This design was run with a modified .lib file in place of the original IHP SG13G2 PDK's. Gate delays, capacitances and power were changed (see the excerpt below), so these are not the results of the original IHP SG13G2. The PDK's .lef, .gds and wire RC files are unchanged.

`src/rtl/apb_reg_block_pkg.sv`:
```
// Shared constants for the APB register block: offsets, status bits,
// RX read-strobe encodings and default FIFO sizing.
package apb_reg_block_pkg;

  localparam int FIFO_DEPTH_DEF = 4;

  localparam logic [4:0] OFF_TX     = 5'd0;
  localparam logic [4:0] OFF_CR     = 5'd4;
  localparam logic [4:0] OFF_ADDR   = 5'd8;
  localparam logic [4:0] OFF_DIV    = 5'd12;
  localparam logic [4:0] OFF_RX     = 5'd16;
  localparam logic [4:0] OFF_STATUS = 5'd20;

  localparam int ST_TX_EMPTY = 0;
  localparam int ST_TX_FULL  = 1;
  localparam int ST_RX_EMPTY = 2;
  localparam int ST_RX_FULL  = 3;
  localparam int ST_TX_OVF   = 4;
  localparam int ST_RX_OVF   = 5;
  localparam int ST_RX_UNF   = 6;
  localparam int ST_DONE     = 7;
  localparam int ST_NACK     = 8;

  typedef enum logic [1:0] {
    RX_IDLE = 2'b00,
    RX_HOLD = 2'b10,
    RX_POP  = 2'b11
  } rx_op_e;

  function automatic logic is_reg_offset(
    input logic [4:0] a
  );
    return (a == OFF_TX) || (a == OFF_CR) ||
           (a == OFF_ADDR) || (a == OFF_DIV) ||
           (a == OFF_RX) || (a == OFF_STATUS);
  endfunction

endpackage

```
`src/rtl/apb_reg_block_sync_fifo.sv`:
```
// Single-clock FIFO; push and pop in one cycle both take effect,
// even when full. Pop on empty is ignored.
module sync_fifo #(
  parameter int DEPTH = 4,
  parameter int WIDTH = 8
) (
  input  logic                     pclk,
  input  logic                     n_rst,
  input  logic                     push,
  input  logic                     pop,
  input  logic [WIDTH-1:0]         din,
  output logic [WIDTH-1:0]         head,
  output logic                     full,
  output logic                     empty,
  output logic [$clog2(DEPTH):0]   count
);

  localparam int AW = $clog2(DEPTH);
  localparam logic [AW:0] FULL_CNT = (AW+1)'(DEPTH);

  logic [WIDTH-1:0] mem [DEPTH];
  logic [AW-1:0]    wr_ptr;
  logic [AW-1:0]    rd_ptr;
  logic             do_push;
  logic             do_pop;

  assign empty   = (count == '0);
  assign full    = (count == FULL_CNT);
  assign do_pop  = pop & ~empty;
  assign do_push = push & (~full | do_pop);
  assign head    = empty ? '0 : mem[rd_ptr];

  always_ff @(posedge pclk or negedge n_rst) begin
    if (!n_rst) begin
      wr_ptr <= '0;
      rd_ptr <= '0;
      count  <= '0;
    end else begin
      if (do_push) wr_ptr <= wr_ptr + AW'(1);
      if (do_pop)  rd_ptr <= rd_ptr + AW'(1);
      unique case ({do_push, do_pop})
        2'b10:   count <= count + (AW+1)'(1);
        2'b01:   count <= count - (AW+1)'(1);
        default: count <= count;
      endcase
    end
  end

  always_ff @(posedge pclk) begin
    if (do_push) mem[wr_ptr] <= din;
  end

endmodule

```
`src/rtl/apb_reg_block.sv`:
```
// APB-side register block: control/addr/divider registers, TX/RX FIFOs,
// sticky status flags and the registered read-data path.
module apb_reg_block
  import apb_reg_block_pkg::*;
#(
  parameter int FIFO_DEPTH = FIFO_DEPTH_DEF,
  parameter int DATA_W     = 8
) (
  input  logic              pclk,
  input  logic              n_rst,
  input  logic [31:0]       pwdata,
  input  logic              tx_w_ena,
  input  logic              cr_w_ena,
  input  logic              cr_r_ena,
  input  logic              addr_ena,
  input  logic              clk_div_ena,
  input  logic              status_clear,
  input  logic [1:0]        rx_r_ena,
  output logic [31:0]       prdata,
  output logic [7:0]        control,
  output logic [7:0]        addr_reg,
  output logic [15:0]       clk_div,
  output logic [DATA_W-1:0] tx_data,
  output logic              tx_empty,
  input  logic              tx_pop,
  input  logic [DATA_W-1:0] rx_data_in,
  input  logic              rx_push,
  output logic              rx_full,
  input  logic              xfer_done,
  input  logic              nack
);

  localparam int CW = $clog2(FIFO_DEPTH) + 1;

  logic              tx_full;
  logic              rx_empty;
  logic [DATA_W-1:0] rx_head;
  logic [CW-1:0]     tx_count;
  logic [CW-1:0]     rx_count;
  logic              rx_rd;
  logic              rx_pop_eff;
  logic [4:0]        sticky;
  logic [4:0]        sticky_set;
  logic [31:0]       status;
  logic              unused;

  // status_clear owns prdata, so it also blocks a same-cycle RX pop
  assign rx_rd      = (rx_r_ena == RX_POP) & ~status_clear;
  assign rx_pop_eff = rx_rd & ~rx_empty;

  sync_fifo #(.DEPTH(FIFO_DEPTH), .WIDTH(DATA_W)) u_tx (
    .pclk  (pclk),
    .n_rst (n_rst),
    .push  (tx_w_ena),
    .pop   (tx_pop),
    .din   (pwdata[DATA_W-1:0]),
    .head  (tx_data),
    .full  (tx_full),
    .empty (tx_empty),
    .count (tx_count)
  );

  sync_fifo #(.DEPTH(FIFO_DEPTH), .WIDTH(DATA_W)) u_rx (
    .pclk  (pclk),
    .n_rst (n_rst),
    .push  (rx_push),
    .pop   (rx_rd),
    .din   (rx_data_in),
    .head  (rx_head),
    .full  (rx_full),
    .empty (rx_empty),
    .count (rx_count)
  );

  assign sticky_set = {
    nack,
    xfer_done,
    rx_rd & rx_empty,
    rx_push & rx_full & ~rx_pop_eff,
    tx_w_ena & tx_full & ~tx_pop
  };

  always_comb begin
    status              = '0;
    status[ST_TX_EMPTY] = tx_empty;
    status[ST_TX_FULL]  = tx_full;
    status[ST_RX_EMPTY] = rx_empty;
    status[ST_RX_FULL]  = rx_full;
    status[ST_TX_OVF]   = sticky[0];
    status[ST_RX_OVF]   = sticky[1];
    status[ST_RX_UNF]   = sticky[2];
    status[ST_DONE]     = sticky[3];
    status[ST_NACK]     = sticky[4];
  end

  always_ff @(posedge pclk or negedge n_rst) begin
    if (!n_rst) begin
      prdata   <= '0;
      control  <= '0;
      addr_reg <= '0;
      clk_div  <= '0;
      sticky   <= '0;
    end else begin
      if (cr_w_ena)    control  <= pwdata[7:0];
      if (addr_ena)    addr_reg <= pwdata[7:0];
      if (clk_div_ena) clk_div  <= pwdata[15:0];
      // a set event in the clearing cycle survives the clear
      sticky <= (sticky & {5{~status_clear}}) | sticky_set;
      if (status_clear)  prdata <= status;
      else if (rx_rd)    prdata <= 32'(rx_head);
      else if (cr_r_ena) prdata <= {24'b0, control};
    end
  end

  assign unused = ^{pwdata[31:16], tx_count, rx_count};

endmodule

```
`config.mk`:
```
export PLATFORM = ihp-sg13g2
export DESIGN_NAME = apb_reg_block
export DESIGN_NICKNAME = d
export VERILOG_FILES = /design/src/rtl/apb_reg_block_pkg.sv /design/src/rtl/apb_reg_block_sync_fifo.sv /design/src/rtl/apb_reg_block.sv
export SDC_FILE = /design/constraint.sdc
export NUM_CORES = 1
export LEC_CHECK = 0
export BUFFER_PORTS_ARGS = -buffer_cell sg13g2_buf_2
export CORE_UTILIZATION = 34
export DETAILED_ROUTE_END_ITERATION = 6
export LIB_FILES = /design/modified/sg13g2_stdcell_typ_1p20V_25C.lib
export SKIP_CTS_REPAIR_TIMING = 1
export SLEW_MARGIN = 40
export SYNTH_ARGS = -nofsm -noshare
export SYNTH_HDL_FRONTEND = slang
export SYNTH_HIERARCHICAL = 1
export SYNTH_SLANG_ARGS = --single-unit
```
`constraint.sdc`:
```
create_clock -name pclk -period 2.5 [get_ports pclk]
set_input_delay 0.75 -clock pclk [delete_from_list [all_inputs] [get_ports pclk]]
set_output_delay 0.75 -clock pclk [all_outputs]
set_load 0.02 [all_outputs]
```
`ihp-sg13g2_excerpts/config.mk`:
```
# Some lines of ihp-sg13g2/config.mk
# A value set with ?= is a default, which the design's own settings replace.
export DONT_USE_CELLS += \
sg13g2_lgcp_1 \
sg13g2_sighold \
sg13g2_slgcp_1 \
sg13g2_dfrbp_2
export CORE_MARGIN ?= 17.5
export PLACE_DENSITY ?= 0.65
export MIN_ROUTING_LAYER    ?= Metal2
export MAX_ROUTING_LAYER    ?= Metal5
```
`ihp-sg13g2_excerpts/tech.lef`:
```
# Some lines of ihp-sg13g2/lef/sg13g2_tech.lef
LAYER Metal2
  TYPE ROUTING ;
  DIRECTION VERTICAL ;
  PITCH 0.48 ;
  WIDTH 0.20 ;
END Metal2
LAYER Metal3
  TYPE ROUTING ;
  DIRECTION HORIZONTAL ;
  PITCH 0.42 ;
  WIDTH 0.20 ;
END Metal3
LAYER Metal4
  TYPE ROUTING ;
  DIRECTION VERTICAL ;
  PITCH 0.48 ;
  WIDTH 0.20 ;
END Metal4
LAYER Metal5
  TYPE ROUTING ;
  DIRECTION HORIZONTAL ;
  PITCH 0.42 ;
  WIDTH 0.20 ;
END Metal5
# Some lines of ihp-sg13g2/lef/sg13g2_stdcell.lef
SITE CoreSite
  CLASS CORE ;
  SIZE 0.48 BY 3.78 ;
END CoreSite
```
`ihp-sg13g2_excerpts/setRC.tcl`:
```
# Some lines of ihp-sg13g2/setRC.tcl
# kohm/um and pF/um, for estimates until the routed wires are extracted.
set_layer_rc -layer Metal2 -resistance 2.53519E-03 -capacitance 1.69121E-04
set_layer_rc -layer Metal3 -resistance 1.54329E-03 -capacitance 1.82832E-04
set_layer_rc -layer Metal4 -resistance 6.31424E-04 -capacitance 1.66454E-04
set_layer_rc -layer Metal5 -resistance 6.84051E-04 -capacitance 8.57431E-05
set_wire_rc -signal -resistance 2.07259E-03 -capacitance 1.73072E-04
set_wire_rc -clock -resistance 2.48603E-03 -capacitance 1.44812E-04
```
`ihp-sg13g2_excerpts/modified/cells.lib`:
```
/* Modified .lib (not the original IHP SG13G2 values) */
/* Excerpt of the modified library that the flow read. It holds, for a selection of cell families,
   the type with the most instances after synthesis (run 1). It also covers part of the worst setup
   path after synthesis (run 1). Some of that path's arcs have their delay table, with only the
   index points near the path's slews and loads. Of an arc's conditions, only those that set its
   delay on the path are kept. Further tables are examples, with their first few index points only.
   Everything else is left out. */
/* /design/modified/sg13g2_stdcell_typ_1p20V_25C.lib (modified) */
library (sg13g2_stdcell_typ_1p20V_25C) {
  delay_model : table_lookup;
  capacitive_load_unit (1,pf);
  leakage_power_unit : "1pW";
  time_unit : "1ns";
  voltage_unit : "1V";
  nom_voltage : 1.2;
  power_lut_template (POWER_7x7ds1) {
    variable_1 : input_transition_time;
    variable_2 : total_output_net_capacitance;
  }
  lu_table_template (TIMING_DELAY_7x7ds1) {
    variable_1 : input_net_transition;
    variable_2 : total_output_net_capacitance;
  }
  power_lut_template (passive_POWER_7x1ds1) {
    variable_1 : input_transition_time;
  }
  cell (sg13g2_a21oi_2) {
    area : 14.5152;
    pin (Y) {
      direction : "output";
      function : "!((A1*A2)+B1)";
      timing () {
        related_pin : "A2";
        timing_sense : negative_unate;
        timing_type : combinational;
        cell_rise (TIMING_DELAY_7x7ds1) {
          index_1 ("0.0186, 0.0966");
          index_2 ("0.001, 0.0468");
          values ( \
            "0.0713936, 0.260012", \
            "0.109968, 0.306398" \
          );
        }
      }
    }
    pin (A1) {
      direction : "input";
      capacitance : 0.00441791;
      rise_capacitance : 0.00437616;
      fall_capacitance : 0.00445965;
    }
    pin (A2) {
      direction : "input";
      capacitance : 0.00462101;
      rise_capacitance : 0.00469023;
      fall_capacitance : 0.00455179;
    }
    pin (B1) {
      direction : "input";
      capacitance : 0.00428648;
      rise_capacitance : 0.00439405;
      fall_capacitance : 0.00417891;
    }
  }
  cell (sg13g2_a22oi_1) {
    area : 10.8486;
    cell_leakage_power : 138.865;
    pin (Y) {
      direction : "output";
      function : "!((A1*A2)+(B1*B2))";
    }
    pin (A1) {
      direction : "input";
      capacitance : 0.00235874;
      rise_capacitance : 0.00234123;
      fall_capacitance : 0.00237625;
    }
    pin (A2) {
      direction : "input";
      capacitance : 0.00235272;
      rise_capacitance : 0.00239177;
      fall_capacitance : 0.00231369;
    }
    pin (B1) {
      direction : "input";
      capacitance : 0.00230878;
      rise_capacitance : 0.00241304;
      fall_capacitance : 0.00220453;
    }
    pin (B2) {
      direction : "input";
      capacitance : 0.0022917;
      rise_capacitance : 0.00233988;
      fall_capacitance : 0.00224352;
    }
  }
  cell (sg13g2_and2_1) {
    area : 9.072;
    cell_leakage_power : 166.508;
    pin (X) {
      direction : "output";
      function : "(A*B)";
      timing () {
        related_pin : "B";
        timing_sense : positive_unate;
        timing_type : combinational;
        cell_rise (TIMING_DELAY_7x7ds1) {
          index_1 ("0.0966, 0.174");
          index_2 ("0.001, 0.0234");
          values ( \
            "0.209671, 0.353113", \
            "0.253092, 0.399001" \
          );
        }
      }
    }
    pin (A) {
      direction : "input";
      capacitance : 0.00249171;
      rise_capacitance : 0.00249348;
      fall_capacitance : 0.00248993;
    }
    pin (B) {
      direction : "input";
      capacitance : 0.0024854;
      rise_capacitance : 0.00253771;
      fall_capacitance : 0.00243309;
    }
  }
  cell (sg13g2_buf_1) {
    area : 7.2576;
    cell_leakage_power : 70.6029;
    pin (X) {
      direction : "output";
      function : "A";
    }
    pin (A) {
      direction : "input";
      capacitance : 0.00205968;
      rise_capacitance : 0.00208638;
      fall_capacitance : 0.00203299;
    }
  }
  cell (sg13g2_buf_8) {
    area : 23.5872;
    pin (X) {
      direction : "output";
      function : "A";
      timing () {
        related_pin : "A";
        timing_sense : positive_unate;
        timing_type : combinational;
        cell_rise (TIMING_DELAY_7x7ds1) {
          index_1 ("0.0966, 0.174");
          index_2 ("0.001, 0.1872, 0.312");
          values ( \
            "0.135834, 0.243158, 0.306549", \
            "0.1715, 0.281671, 0.344926" \
          );
        }
      }
    }
    pin (A) {
      direction : "input";
      capacitance : 0.00779486;
      rise_capacitance : 0.00792505;
      fall_capacitance : 0.00766468;
    }
  }
  cell (sg13g2_dfrbpq_1) {
    area : 48.9888;
    cell_leakage_power : 296.099;
    pin (Q) {
      direction : "output";
      function : "IQ";
      timing () {
        related_pin : "CLK";
        timing_sense : non_unate;
        timing_type : rising_edge;
        cell_rise (TIMING_DELAY_7x7ds1) {
          index_1 ("0.0186, 0.0966");
          index_2 ("0.001, 0.0234, 0.039");
          values ( \
            "0.19539, 0.276945, 0.33109", \
            "0.242354, 0.324627, 0.378918" \
          );
        }
      }
    }
    pin (CLK) {
      direction : "input";
      capacitance : 0.00218805;
      rise_capacitance : 0.00234579;
      fall_capacitance : 0.00200402;
      internal_power () {
        rise_power (passive_POWER_7x1ds1) {
          index_1 ("0.0186, 0.0966, 0.174");
          values ( \
            "0.00894791, 0.00863501, 0.00865639" \
          );
        }
      }
    }
    pin (D) {
      direction : "input";
      capacitance : 0.0011215;
      rise_capacitance : 0.00111353;
      fall_capacitance : 0.00112948;
    }
    pin (RESET_B) {
      direction : "input";
      capacitance : 0.00401846;
      rise_capacitance : 0.00402631;
      fall_capacitance : 0.00401192;
    }
    ff (IQ,IQN) {
      clear : "RESET_B'";
      clocked_on : "CLK";
      next_state : "D";
    }
  }
  cell (sg13g2_inv_1) {
    area : 5.4432;
    cell_leakage_power : 40.9521;
    pin (Y) {
      direction : "output";
      function : "!(A)";
      timing () {
        related_pin : "A";
        timing_sense : negative_unate;
        timing_type : combinational;
        cell_rise (TIMING_DELAY_7x7ds1) {
          index_1 ("0.0186, 0.0966");
          index_2 ("0.001, 0.0234, 0.039");
          values ( \
            "0.0398955, 0.1647, 0.248586", \
            "0.0772768, 0.247115, 0.334343" \
          );
        }
      }
    }
    pin (A) {
      direction : "input";
      capacitance : 0.0025807;
      rise_capacitance : 0.00262728;
      fall_capacitance : 0.00253414;
    }
  }
  cell (sg13g2_mux2_1) {
    area : 18.144;
    cell_leakage_power : 288.217;
    pin (X) {
      direction : "output";
      function : "(!S*A0)+(S*A1)";
      timing () {
        related_pin : "S";
        timing_sense : negative_unate;
        timing_type : combinational;
        when : "(A0 * !A1)";
        cell_fall (TIMING_DELAY_7x7ds1) {
          index_1 ("0.0186, 0.0966");
          index_2 ("0.001, 0.0234");
          values ( \
            "0.213455, 0.315213", \
            "0.264868, 0.366515" \
          );
        }
      }
      internal_power () {
        related_pin : "S";
        rise_power (POWER_7x7ds1) {
          index_1 ("0.0186, 0.0966, 0.174");
          index_2 ("0.001, 0.0234, 0.039");
          values ( \
            "0.011346, 0.0118217, 0.0118561", \
            "0.0112318, 0.0116834, 0.0117564", \
            "0.0111928, 0.0115559, 0.0116329" \
          );
        }
      }
    }
    pin (A0) {
      direction : "input";
      capacitance : 0.00211322;
      rise_capacitance : 0.00214549;
      fall_capacitance : 0.00208094;
    }
    pin (A1) {
      direction : "input";
      capacitance : 0.0021923;
      rise_capacitance : 0.00222444;
      fall_capacitance : 0.00216016;
    }
    pin (S) {
      direction : "input";
      capacitance : 0.00383824;
      rise_capacitance : 0.00387341;
      fall_capacitance : 0.00380306;
    }
  }
  cell (sg13g2_nand2_1) {
    area : 7.2576;
    cell_leakage_power : 73.121;
    pin (Y) {
      direction : "output";
      function : "!(A*B)";
      timing () {
        related_pin : "A";
        timing_sense : negative_unate;
        timing_type : combinational;
        cell_rise (TIMING_DELAY_7x7ds1) {
          index_1 ("0.0186, 0.0966, 0.174");
          index_2 ("0.001, 0.0234, 0.039");
          values ( \
            "0.029079, 0.111181, 0.166523", \
            "0.0559432, 0.165777, 0.223092", \
            "0.0693495, 0.209034, 0.273196" \
          );
        }
      }
    }
    pin (A) {
      direction : "input";
      capacitance : 0.00305909;
      rise_capacitance : 0.0031033;
      fall_capacitance : 0.00301487;
    }
    pin (B) {
      direction : "input";
      capacitance : 0.00315681;
      rise_capacitance : 0.00328179;
      fall_capacitance : 0.00303181;
    }
  }
  cell (sg13g2_nor2_1) {
    area : 7.2576;
    pin (Y) {
      direction : "output";
      function : "!(A+B)";
      timing () {
        related_pin : "A";
        timing_sense : negative_unate;
        timing_type : combinational;
        cell_rise (TIMING_DELAY_7x7ds1) {
          index_1 ("0.0186, 0.0966, 0.174");
          index_2 ("0.001, 0.0234");
          values ( \
            "0.0599855, 0.247271", \
            "0.0938232, 0.291777", \
            "0.112209, 0.33061" \
          );
        }
      }
    }
    pin (A) {
      direction : "input";
      capacitance : 0.00319271;
      rise_capacitance : 0.00316279;
      fall_capacitance : 0.00322264;
    }
    pin (B) {
      direction : "input";
      capacitance : 0.00306501;
      rise_capacitance : 0.00314241;
      fall_capacitance : 0.00298761;
    }
  }
  cell (sg13g2_nor2b_1) {
    area : 9.072;
    cell_leakage_power : 147.192;
    pin (Y) {
      direction : "output";
      function : "!(A+!B_N)";
      internal_power () {
        related_pin : "B_N";
        rise_power (POWER_7x7ds1) {
          index_1 ("0.0186, 0.0966, 0.174");
          index_2 ("0.001, 0.0234, 0.039");
          values ( \
            "0.00554462, 0.00575716, 0.00574199", \
            "0.00541801, 0.00569007, 0.00580912", \
            "0.00537563, 0.00562552, 0.00563419" \
          );
        }
      }
    }
    pin (A) {
      direction : "input";
      capacitance : 0.00306965;
      rise_capacitance : 0.00314725;
      fall_capacitance : 0.00299206;
    }
    pin (B_N) {
      direction : "input";
      capacitance : 0.00237923;
      rise_capacitance : 0.00241094;
      fall_capacitance : 0.00234753;
    }
  }
  cell (sg13g2_nor2b_2) {
    area : 12.7008;
    pin (Y) {
      direction : "output";
      function : "!(A+!B_N)";
      timing () {
        related_pin : "A";
        timing_sense : negative_unate;
        timing_type : combinational;
        cell_fall (TIMING_DELAY_7x7ds1) {
          index_1 ("0.0186, 0.0966");
          index_2 ("0.001, 0.0468, 0.078");
          values ( \
            "0.0286746, 0.108983, 0.160576", \
            "0.0561926, 0.175049, 0.230839" \
          );
        }
      }
    }
    pin (A) {
      direction : "input";
      capacitance : 0.00595523;
      rise_capacitance : 0.00611938;
      fall_capacitance : 0.0057911;
    }
    pin (B_N) {
      direction : "input";
      capacitance : 0.00281449;
      rise_capacitance : 0.00286127;
      fall_capacitance : 0.00276772;
    }
  }
  cell (sg13g2_o21ai_1) {
    area : 9.072;
    cell_leakage_power : 83.5824;
    pin (Y) {
      direction : "output";
      function : "!((A1+A2)*B1)";
      timing () {
        related_pin : "A1";
        timing_sense : negative_unate;
        timing_type : combinational;
        cell_rise (TIMING_DELAY_7x7ds1) {
          index_1 ("0.0186, 0.0966, 0.174");
          index_2 ("0.001, 0.0234");
          values ( \
            "0.0802098, 0.268352", \
            "0.114418, 0.307238", \
            "0.136661, 0.340518" \
          );
        }
      }
    }
    pin (A1) {
      direction : "input";
      capacitance : 0.00256238;
      rise_capacitance : 0.00263278;
      fall_capacitance : 0.00249198;
    }
    pin (A2) {
      direction : "input";
      capacitance : 0.00253886;
      rise_capacitance : 0.00268093;
      fall_capacitance : 0.00239678;
    }
    pin (B1) {
      direction : "input";
      capacitance : 0.00243932;
      rise_capacitance : 0.00250771;
      fall_capacitance : 0.00237093;
    }
  }
  cell (sg13g2_tiehi) {
    area : 7.2576;
    cell_leakage_power : 37.743;
    pin (L_HI) {
      direction : "output";
      function : "1";
    }
  }
  cell (sg13g2_xnor2_1) {
    area : 14.5152;
    cell_leakage_power : 241.511;
    pin (Y) {
      direction : "output";
      function : "!(A^B)";
      timing () {
        related_pin : "A";
        timing_sense : non_unate;
        timing_type : combinational;
        cell_rise (TIMING_DELAY_7x7ds1) {
          index_1 ("0.0186, 0.0966");
          index_2 ("0.001, 0.0234");
          values ( \
            "0.0924734, 0.316906", \
            "0.139294, 0.371591" \
          );
        }
      }
    }
    pin (A) {
      direction : "input";
      capacitance : 0.00624019;
      rise_capacitance : 0.00627703;
      fall_capacitance : 0.00620335;
    }
    pin (B) {
      direction : "input";
      capacitance : 0.00564802;
      rise_capacitance : 0.00567167;
      fall_capacitance : 0.00562438;
    }
  }
}
```
# results with the modified .lib
# Cells and area after synthesis (run 1), for the excerpt's cell types
# cell n total_area_um2
set synth_cells_by_type {}
lappend synth_cells_by_type {dfrbpq_1 124 6074.6}
lappend synth_cells_by_type {mux2_1 96 1741.8}
lappend synth_cells_by_type {buf_1 30 217.7}
lappend synth_cells_by_type {nor2b_1 26 235.9}
lappend synth_cells_by_type {o21ai_1 16 145.2}
lappend synth_cells_by_type {a22oi_1 14 151.9}
lappend synth_cells_by_type {nand2_1 13 94.3}
lappend synth_cells_by_type {and2_1 9 81.6}
lappend synth_cells_by_type {nor2_1 8 58.1}
lappend synth_cells_by_type {inv_1 7 38.1}
lappend synth_cells_by_type {xnor2_1 6 87.1}
lappend synth_cells_by_type {buf_8 4 94.3}
lappend synth_cells_by_type {nor2b_2 4 50.8}
lappend synth_cells_by_type {a21oi_2 3 43.5}
lappend synth_cells_by_type {tiehi 2 14.5}
lappend synth_cells_by_type {{other types (19)} 80 1310.0}
lappend synth_cells_by_type {total 442 10439.5}

# Cell delays on the worst setup path before layout (run 1)
# OpenSTA, ideal clock, no wires.
dict set report synth_path_start {
  path_kind {input port to flip-flop}
  input_arrival_ns 0.7500
}
# cell arc edges input_transition_ns fanout load_cap_pF cell_delay_ns
set synth_arcs {}
lappend synth_arcs {buf_2 {A to X} {fall to fall} 0.0000 10 0.0277 0.1277}
lappend synth_arcs {buf_2 {A to X} {fall to fall} 0.0783 10 0.0276 0.1814}
lappend synth_arcs {nor2_1 {A to Y} {fall to rise} 0.0803 1 0.0079 0.1472}
lappend synth_arcs {buf_8 {A to X} {rise to rise} 0.1344 10 0.0369 0.1742}
lappend synth_arcs {nor2b_2 {A to Y} {rise to fall} 0.0533 3 0.0128 0.0659}
lappend synth_arcs {a21oi_2 {A2 to Y} {fall to rise} 0.0554 3 0.0112 0.1324}
lappend synth_arcs {and2_1 {B to X} {rise to rise} 0.1094 1 0.0035 0.2330}
lappend synth_arcs {buf_4 {A to X} {rise to rise} 0.0648 8 0.0310 0.1744}
lappend synth_arcs {mux2_1 {S to X} {rise to fall} 0.0712 1 0.0011 0.2487}
dict set report synth_path_end {
  t_arrival_ns 2.2350
  required_ns 2.3410
  path_slack_ns 0.1061
}

# results with the modified .lib
==> qor.yml, run 1 <==
setup_path:
  critical_path_buf_inv_count: 2
  r2r_slack_ps: 550
  critPathRequiredTime_ps: 1750
  path_delay_family: "multiplexers"
  critical_path.slowest_cell: "mux4_1"
  end_kind: "primary output"
  crit_path_cell_trace: "buf_4 > mux4_1 > nor2b_1 > buf_2"
  startpoint: "u_tx/rd_ptr[0]$_DFFE_PN0P_"
  r2r-start: "u_rx/rd_ptr[0]$_DFFE_PN0P_"
  worstPathMaxFanout: 6
  max_stage_delay_ps: 360
  cp-start-kind: "flip-flop"
  arrival_ps: 1670
  critPathKind: "reg2out"
placement:
  dp_slack_ps: 152
  dp_hpwl_um: 14900
  numPlacedInstances: 602
  io_buffers: 88
  gp_congestion: 0.490
  placed_area_mm2: 0.0117
cells_and_area:
  area_delta_synth_final_pct: 28.7
  regArea_mm2: 0.00608
  finalNonFillerCells: 672
  finalInstanceArea_mm2: 0.0134
  final_cell_mix: "dfrbpq_1 (120), buf_2 (98), mux2_1 (96)"
  num-fill-cells: 1678
  fin_util_pct: 45.2
  nets: 724
  top_regs: "u_rx/mem x32, u_tx/mem x32, clk_div x16"
  num_antenna_cells: 0
  final_common_cell: "dfrbpq_1"
  drive_gt1_share_pct: 26.0
  multi_input_area_mm2: 0.00383
timing:
  setup_slack_ps: 76.4
  relSlewSlack_pct: 72.3
  worst_slew_pin_slew_ps: 694
  drv_fanout: 1
  finalSetupTns_ps: 0
  fin_skew_ps: 7.94
  rsz0062_at_grt: "true"
  timing.fmax_ghz: 0.413
  fin_crit_sh_pct: 96.9
  setup_viol: 0
  hold_viol: 0
  drv_slew: 0
  fin_crit_ps: 2420
cts:
  cts_root_buf: "buf_8"
  cts.htree.levels: 5
  clk_latency_ps: 540
  cts.sinks: 124
  cts_tree: "done"
  max-clock-path-buffers: 3
  clk_pin_slew_ps: 40
  cts_buffers: 49
pwr:
  pwr-share-clk_pct: 35.7
  pwr_density_cell_mw_per_mm2: 630
  p_sw_share_pct: 19.9
  ir_drop_uv: 8010
  p_int_mw: 6.78
  pwr-share-seq_pct: 38.4
  netSwitchingPower_mw: 1.68
  leakagePower_nw: 751
  power_frac_comb_pct: 26.0
floorplan:
  die_h_um: 210
  die_w_um: 210
  core_region_area_mm2: 0.0297
  dieArea_mm2: 0.0442
  n_tap_cell: 0
  ioPinCount: 128
  start_util_pct: 35.1
  num_rows: 45
global_routing:
  grt_overflow: 0
  grt_pass1_wl_um: 30200
  grt_pass1_vias: 4133
  globalRouteTotalUtil_pct: 6.08
  antenna_found_initial: 0
  grt_max_degree: 17
drt:
  wl_um: 19800
  first_iter_violations: 175
  vias: 3848
  final_antenna_net_count: 0
  firstDrtPassIters: 4
  detail_route.wl_per_cell_um: 29.5
  drc: 0
  avgViaCountPerCell: 5.73
outcome:
  violations: "max-fanout violations"
  status: "complete, but fails checks"
yosys:
  synth-seq-cells: 124
  synth.distinct_cells: 34
  ys_warn_count: 5
  synth-seq-area-share_pct: 58.2
  synth_area_mm2: 0.0104
  syn_avg_cell_area_um2: 23.6
  synthCells: 442
  synth_flop_cell: "dfrbpq_1"
hold_path:
  min_path_type: "reg2reg"
  worstHoldStart: "sticky[3]$_DFF_PN0_"
job:
  maxCapViolCount: 0
==> power groups by stage <==
stage,logic [mW],clock network (mW),registers (mW)
6_report,2.20,3.02,3.25
5_1_grt,2.36,3.16,3.31
4_1_cts,2.11,3.05,3.27
3_5_place_dp,2.10,0,3.29
3_3_place_gp,2.07,0,3.25
2_1_floorplan,1.61,0,3.18
==> per-stage QoR <==
step                total power, mW  hold slack [ps]
finish                         8.47              368
global route                   8.84              394
CTS                            8.43              369
detailed placement             5.38              350
global placement               5.32              343
floorplan                      4.79              326
==> kinds of logic (layout without fill, tap and decap cells) <==
kind of cell | Yosys count | count (layout) | synth area share, %
compound gates | 43 | 43 | 4.34
xor+xnor | 10 | 10 | 1.39
buf+inv | 57 | 203 | 4.97
flops | 124 | 124 | 58.2
mux | 112 | 112 | 22.5
other cells | 3 | 87 | 0.209
simple gates | 93 | 93 | 8.38
==> synth_stat cells, types with 3 or more instances <==
| cell | number | share of area, % |
|---|---|---|
| dfrbpq_1 | 124 | 58 |
| mux2_1 | 96 | 17 |
| buf_1 | 30 | 2.1 |
| nor2b_1 | 26 | 2.3 |
| mux4_1 | 16 | 5.8 |
| o21ai_1 | 16 | 1.4 |
| a22oi_1 | 14 | 1.5 |
| nand2_1 | 13 | 0.90 |
| and2_1 | 9 | 0.78 |
| buf_2 | 9 | 0.78 |
| nor2_1 | 8 | 0.56 |
| inv_1 | 7 | 0.36 |
| nor3_1 | 7 | 0.61 |
| nand3b_1 | 6 | 0.73 |
| xnor2_1 | 6 | 0.83 |
| a21oi_1 | 5 | 0.43 |
| buf_4 | 4 | 0.56 |
| buf_8 | 4 | 0.90 |
| nand2b_1 | 4 | 0.35 |
| nand3_1 | 4 | 0.35 |
| nor2_2 | 4 | 0.42 |
| nor2b_2 | 4 | 0.49 |
| xor2_1 | 4 | 0.56 |
| a21o_1 | 3 | 0.36 |
| a21oi_2 | 3 | 0.42 |
==> worst min-delay path, delay by kind of cell (launching register included) <==
kind | cells | cell delay, ps
and+or+nand+nor | 1 | 50
AOI/OAI and AO/OA | 1 | 50
DFF | 1 | 220
==> cell type report <==
type	count	share of cell area [%]
clock buffers	53	11.5
inverters	10	0.500
multi-input cells	258	28.5
flip-flops and latches	124	45.3
tie cells	87	4.70
repair buffers	140	9.55
==> routing by layer <==
layer   global-route usage, %  routed length [um]  vias up
Metal5                      0                   0        -
Metal1                      -                   -     2036
Metal3                   9.18                8030       46
Metal2                   15.9               11600     1766
Metal4                      0                 193        0
==> worst paths after layout <==
check	to	depth (start not counted)
max reg2reg	prdata[0]$_DFFE_PN0P_	6
min in group asynchronous	u_rx/count[1]$_DFFE_PN0P_	1
min	prdata[7]$_DFFE_PN0P_	2
min reg2reg	prdata[7]$_DFFE_PN0P_	2
max	tx_data[4]	4
max in group asynchronous	sticky[2]$_DFF_PN0_	3
Power figures use the tool's default switching activity.
==> run 2: changes to the inputs <==
--- a/config.mk
+++ b/config.mk
@@ -5,7 +5,7 @@
 export SDC_FILE = /design/constraint.sdc
 export NUM_CORES = 1
 export LEC_CHECK = 0
-export BUFFER_PORTS_ARGS = -buffer_cell sg13g2_buf_2
+export BUFFER_PORTS_ARGS = -buffer_cell sg13g2_buf_4
 export CORE_UTILIZATION = 34
 export DETAILED_ROUTE_END_ITERATION = 6
 export LIB_FILES = /design/modified/sg13g2_stdcell_typ_1p20V_25C.lib
# results with the modified .lib
==> run 2 against run 1 <==
The flow still finishes with violations (max-fanout violations). Worst setup slack improved by 45 ps. Largest cell class unchanged. Maximum frequency rose by 1.9%. Largest power group unchanged. Clock power hardly changed. Global-route usage is essentially flat. Wire length is essentially flat.
==> qor.yml, run 2 (synthesis results as in run 1) <==
drt:
  detail_route.wl_per_cell_um: 29.9  # +1.5%
  final_antenna_net_count: 0  # unchanged
  drc: 0  # unchanged
  firstDrtPassIters: 4  # unchanged
  avgViaCountPerCell: 5.71  # -0.20%
  vias: 3783  # -1.7%
  wl_um: 19800  # about the same
  first_iter_violations: 146  # -17%
cells_and_area:
  nets: 714  # -1.4%
  top_regs: "u_rx/mem x32, u_tx/mem x32, clk_div x16"
  num-fill-cells: 1664  # -0.83%
  area_delta_synth_final_pct: 32.7
  final_common_cell: "dfrbpq_1"
  num_antenna_cells: 0  # unchanged
  multi_input_area_mm2: 0.00383  # unchanged
  fin_util_pct: 46.6  # +1.4 points
  finalInstanceArea_mm2: 0.0139  # +3.1%
  regArea_mm2: 0.00608  # unchanged
  drive_gt1_share_pct: 26.4  # +0.39 points
  final_cell_mix: "dfrbpq_1 (120), mux2_1 (96), buf_4 (89)"
placement:
  io_buffers: 88  # unchanged
  gp_congestion: 0.488  # -0.41%
  dp_hpwl_um: 14800  # -1.0%
  placed_area_mm2: 0.0122  # +4.3%
global_routing:
  grt_use_metal3_pct: 9.17  # about the same
  grt_pass1_wl_um: 30300  # +0.24%
  metal4_usage_pct: 0  # unchanged
  grt_use_metal2_pct: 16.0  # +0.10 points
  grt_max_degree: 17  # unchanged
  grt.busiest_layer: "Metal2"
  globalRouteTotalUtil_pct: 6.10  # +0.020 points
  antenna_found_initial: 0  # unchanged
  grt_overflow: 0  # unchanged
  grt_pass1_vias: 4121  # -0.29%
setup_path:
  cp-start-kind: "flip-flop"
  critPathKind: "reg2out"
  r2r_slack_ps: 590  # +40 ps
  end_kind: "primary output"
  r2r_end: "prdata[0]$_DFFE_PN0P_"
  critical_path.slowest_cell: "and2_1"
  critPathRequiredTime_ps: 1750  # about the same
  arrival_ps: 1630  # -40 ps
  r2r-start: "u_rx/rd_ptr[0]$_DFFE_PN0P_"
  crit_path_cell_trace: "nor2_2 > and2_1 > buf_4"
  r2r_cells: 6  # unchanged
  max_stage_delay_ps: 350  # about the same
  worstPathMaxFanout: 8  # +2
timing:
  finalSetupTns_ps: 0  # unchanged
  setup_viol: 0  # unchanged
  drv_slew: 0  # unchanged
  hold_viol: 0  # unchanged
  fin_skew_ps: 6.52  # -1.42 ps
  fin_crit_ps: 2380  # -44.9 ps
  fin_crit_sh_pct: 95.1  # -1.8 points
  worst_slew_pin_slew_ps: 614  # -80.4 ps
  timing.fmax_ghz: 0.420  # +1.9%
  relSlewSlack_pct: 75.5  # +3.2 points
  drv_fanout: 1  # unchanged
  fin_hold_ws_ps: 362  # -6.03 ps
floorplan:
  die_w_um: 210  # unchanged
  core_region_area_mm2: 0.0297  # unchanged
  n_tap_cell: 0  # unchanged
  num_rows: 45  # unchanged
  start_util_pct: 35.1  # unchanged
  dieArea_mm2: 0.0442  # unchanged
  ioPinCount: 128  # unchanged
  die_h_um: 210  # unchanged
cts:
  clk_pin_slew_ps: 30  # about the same
  cts.sinks: 124  # unchanged
  clk_latency_ps: 540  # about the same
  cts_buffers: 49  # unchanged
  cts_tree: "done"
  cts.htree.levels: 5  # unchanged
  cts_root_buf: "buf_8"
  max-clock-path-buffers: 3  # unchanged
job:
  maxCapViolCount: 0  # unchanged
hold_path:
  worstHoldStart: "sticky[3]$_DFF_PN0_"
  hold_path_end: "prdata[7]$_DFFE_PN0P_"
  holdPathStages: 2  # unchanged
  min_path_type: "reg2reg"
pwr:
  ir_drop_uv: 4140  # -48%
  p_total_mw: 8.56  # +1.1%
  pwr_density_cell_mw_per_mm2: 618  # -2.0%
  leakagePower_nw: 741  # -1.4%
outcome:
  violations: "max-fanout violations"
  status: "complete, but fails checks"
==> run 2: how the worst max path moves through the flow <==
stage	endpoint	startpoint	slack (ps)
finish	rx_full	u_rx/count[0]$_DFFE_PN0P_	120
floorplan	u_rx/mem[3][0]$_DFFE_PP_	status_clear	110
global route	tx_data[5]	u_tx/count[2]$_DFFE_PN0P_	-30
global placement	u_rx/mem[3][6]$_DFFE_PP_	rx_r_ena[1]	190
detailed placement	u_rx/mem[3][6]$_DFFE_PP_	rx_r_ena[1]	140
CTS	tx_data[3]	u_tx/count[0]$_DFFE_PN0P_	-250
==> run 2: area by class of cell <==
class | instances | area share (%)
multi-input combinational | 258 | 27.7
tie | 87 | 4.56
inverter | 10 | 0.485
sequential | 124 | 43.9
timing repair buffer | 130 | 12.3
clock buffer | 53 | 11.1
==> run 2: critical path, delay by kind of cell (launching register included) <==
kind | cells | cell delay (ps)
and+or+nand+nor | 2 | 580
DFF | 1 | 300
buffers and inverters | 1 | 220
==> run 2: power breakdown <==
group          switching (mW)  internal [mW]  total [mW]
sequential              0.292           2.95        3.24
combinational           0.716           1.58        2.29
clock                   0.665           2.35        3.02
total                    1.67           6.88        8.56
==> run 2: metrics by stage <==
| step | instances | setup slack (ps) |
|---|---|---|
| final | 662 | 121 |
| after global routing | 662 | -34.4 |
| after CTS | 656 | -246 |
| after detailed placement | 603 | 139 |
| after global placement | 603 | 195 |
| after floorplan | 526 | 106 |
==> run 2: metal layers <==
layer | vias up | wire length [um]
Metal5 | - | 0
Metal4 | 0 | 252
Metal3 | 41 | 8050
Metal2 | 1721 | 11500
Metal1 | 2021 | -
==> run 3: changes to the inputs <==
--- a/config.mk
+++ b/config.mk
@@ -7,6 +7,7 @@
 export LEC_CHECK = 0
 export BUFFER_PORTS_ARGS = -buffer_cell sg13g2_buf_4
 export CORE_UTILIZATION = 34
+export CTS_BUF_LIST = sg13g2_buf_2 sg13g2_buf_4 sg13g2_buf_8
 export DETAILED_ROUTE_END_ITERATION = 6
 export LIB_FILES = /design/modified/sg13g2_stdcell_typ_1p20V_25C.lib
 export SKIP_CTS_REPAIR_TIMING = 1
# results with the modified .lib
==> run 3 against run 2 <==
The flow still finishes with violations (max-fanout violations). Non-clock buffer count is the same. Clock power is 22% lower. Final area down 2.6%. Worst setup slack got worse by 9.5 ps. Register-to-register slack about the same. Sequential power about the same. Count of clock-buffer cells in the layout unchanged. Via count about the same. Worst hold slack worse by 3.4 ps. Critical endpoint is now tx_data[3]. Highest routed layer unchanged.
==> qor.yml, run 3 (synthesis results as in run 1) <==
timing:
  drv_fanout: 1  # unchanged
  fin_skew_ps: 8.62  # +2.09 ps
  drv_slew: 0  # unchanged
  hold_viol: 0  # unchanged
  timing.fmax_ghz: 0.419  # -0.40%
  setup_viol: 0  # unchanged
  relSlewSlack_pct: 76.3  # +0.72 points
  fin_crit_sh_pct: 95.5  # +0.38 points
  fin_crit_ps: 2390  # +9.54 ps
  worst_slew_pin_slew_ps: 595  # -18.2 ps
  setup_slack_ps: 112  # -9.54 ps
setup_path:
  r2r-start: "u_rx/rd_ptr[0]$_DFFE_PN0P_"
  arrival_ps: 1640  # about the same
  end_kind: "primary output"
  cp-start-kind: "flip-flop"
  startpoint: "u_tx/count[0]$_DFFE_PN0P_"
  max_stage_delay_ps: 320  # -30 ps
  critPathRequiredTime_ps: 1750  # about the same
  setup.worst_path.end: "tx_data[3]"
  path_delay_family: "buffers and inverters"
  critical_path_buf_inv_count: 3  # +2
  critPathKind: "reg2out"
  worstPathMaxFanout: 8  # unchanged
  r2r_cells: 6  # unchanged
  r2r_slack_ps: 600  # about the same
  crit_path_cell_trace: "nor3_2 > buf_2 > buf_8 > nor2b_1 > buf_4"
  r2r_end: "prdata[0]$_DFFE_PN0P_"
  critical_path.slowest_cell: "dfrbpq_1"
  crit_cells: 5  # +2
global_routing:
  grt_max_degree: 17  # unchanged
  antenna_found_initial: 0  # unchanged
  grt_overflow: 0  # unchanged
  grt_pass1_wl_um: 30100  # -0.55%
  globalRouteTotalUtil_pct: 6.06  # -0.037 points
  grt_pass1_vias: 4131  # +0.24%
cells_and_area:
  num-fill-cells: 1691  # +1.6%
  num_antenna_cells: 0  # unchanged
  final_common_cell: "dfrbpq_1"
  final_cell_mix: "dfrbpq_1 (123), mux2_1 (96), buf_4 (88)"
  top_regs: "u_rx/mem x32, u_tx/mem x32, clk_div x16"
  fin_util_pct: 45.4  # -1.2 points
  area_delta_synth_final_pct: 29.2
  nets: 714  # unchanged
  drive_gt1_share_pct: 26.1  # -0.30 points
cts:
  cts_tree: "done"
  clk_latency_ps: 450  # -90 ps
  clk_pin_slew_ps: 30  # about the same
  cts.htree.levels: 5  # unchanged
  cts.sinks: 124  # unchanged
  max-clock-path-buffers: 3  # unchanged
  cts_buffers: 49  # unchanged
  cts_root_buf: "buf_8"
pwr:
  p_total_mw: 7.89  # -7.7%
  leakagePower_nw: 748  # +0.93%
  ir_drop_uv: 4540  # +9.7%
  pwr_density_cell_mw_per_mm2: 585  # -5.3%
floorplan:
  die_h_um: 210  # unchanged
  start_util_pct: 35.1  # unchanged
  ioPinCount: 128  # unchanged
  die_w_um: 210  # unchanged
  num_rows: 45  # unchanged
  core_region_area_mm2: 0.0297  # unchanged
  dieArea_mm2: 0.0442  # unchanged
  n_tap_cell: 0  # unchanged
hold_path:
  min_path_type: "reg2reg"
drt:
  vias: 3782  # -0.026%
  first_iter_violations: 144  # -1.4%
  avgViaCountPerCell: 5.71  # about the same
  detail_route.wl_per_cell_um: 29.8  # -0.47%
  firstDrtPassIters: 4  # unchanged
  drc: 0  # unchanged
  final_antenna_net_count: 0  # unchanged
  wl_um: 19700  # -0.47%
outcome:
  status: "complete, but fails checks"
  violations: "max-fanout violations"
placement:
  gp_congestion: 0.488  # unchanged
  dp_hpwl_um: 14800  # unchanged
  dp_slack_ps: 139  # unchanged
  io_buffers: 88  # unchanged
job:
  maxCapViolCount: 0  # unchanged
==> run 3: worst min path at each step <==
| stage | start | depth (start not counted) | to | slack [ps] |
|---|---|---|---|---|
| global placement | sticky[3]$_DFF_PN0_ | 2 | prdata[7]$_DFFE_PN0P_ | 340 |
| CTS | sticky[3]$_DFF_PN0_ | 2 | prdata[7]$_DFFE_PN0P_ | 360 |
| floorplan | sticky[3]$_DFF_PN0_ | 2 | prdata[7]$_DFFE_PN0P_ | 330 |
| finish | sticky[3]$_DFF_PN0_ | 2 | prdata[7]$_DFFE_PN0P_ | 360 |
| global route | sticky[3]$_DFF_PN0_ | 2 | prdata[7]$_DFFE_PN0P_ | 400 |
| detailed placement | sticky[3]$_DFF_PN0_ | 2 | prdata[7]$_DFFE_PN0P_ | 350 |
==> run 3: final cells by class <==
class                           count  area, um2  area share (%)
Sequential cell                   124       6080            45.0
Multi-Input combinational cell    258       3830            28.4
Timing Repair Buffer              130       1690            12.6
Clock buffer                       53       1190            8.83
Tie cell                           87        631            4.68
Inverter                           10       67.1           0.498
==> run 3: stage by stage <==
step | instance area (um2) | TNS [ps] | hold slack, ps | std cells
after floorplan | 11000 | 0 | 326 | 526
after global placement | 12200 | 0 | 336 | 603
after detailed placement | 12200 | 0 | 346 | 603
after CTS | 13400 | -1080 | 357 | 656
after global routing | 13500 | -19.1 | 401 | 662
final | 13500 | 0 | 359 | 662
==> run 3: where the power goes <==
group | internal [mW] | switching, mW | total (mW)
clock network | 1.78 | 0.589 | 2.37
registers | 2.95 | 0.299 | 3.25
logic | 1.57 | 0.707 | 2.28
==> run 3: layer usage <==
metal   routed length [um]  vias up  track usage, %
Metal2               11200     1709            15.9
Metal4                 439        0               0
Metal3                8030       53            9.09
Metal5                   0        -               0
Metal1                   -     2020               -
==> run 3: tightest hold or removal path: cells and delay by family, from the launching register on <==
kind | cells | cell delay (ps)
AND/OR/NAND/NOR | 1 | 40
AO/OA/AOI/OAI | 1 | 50
flip-flops | 1 | 220
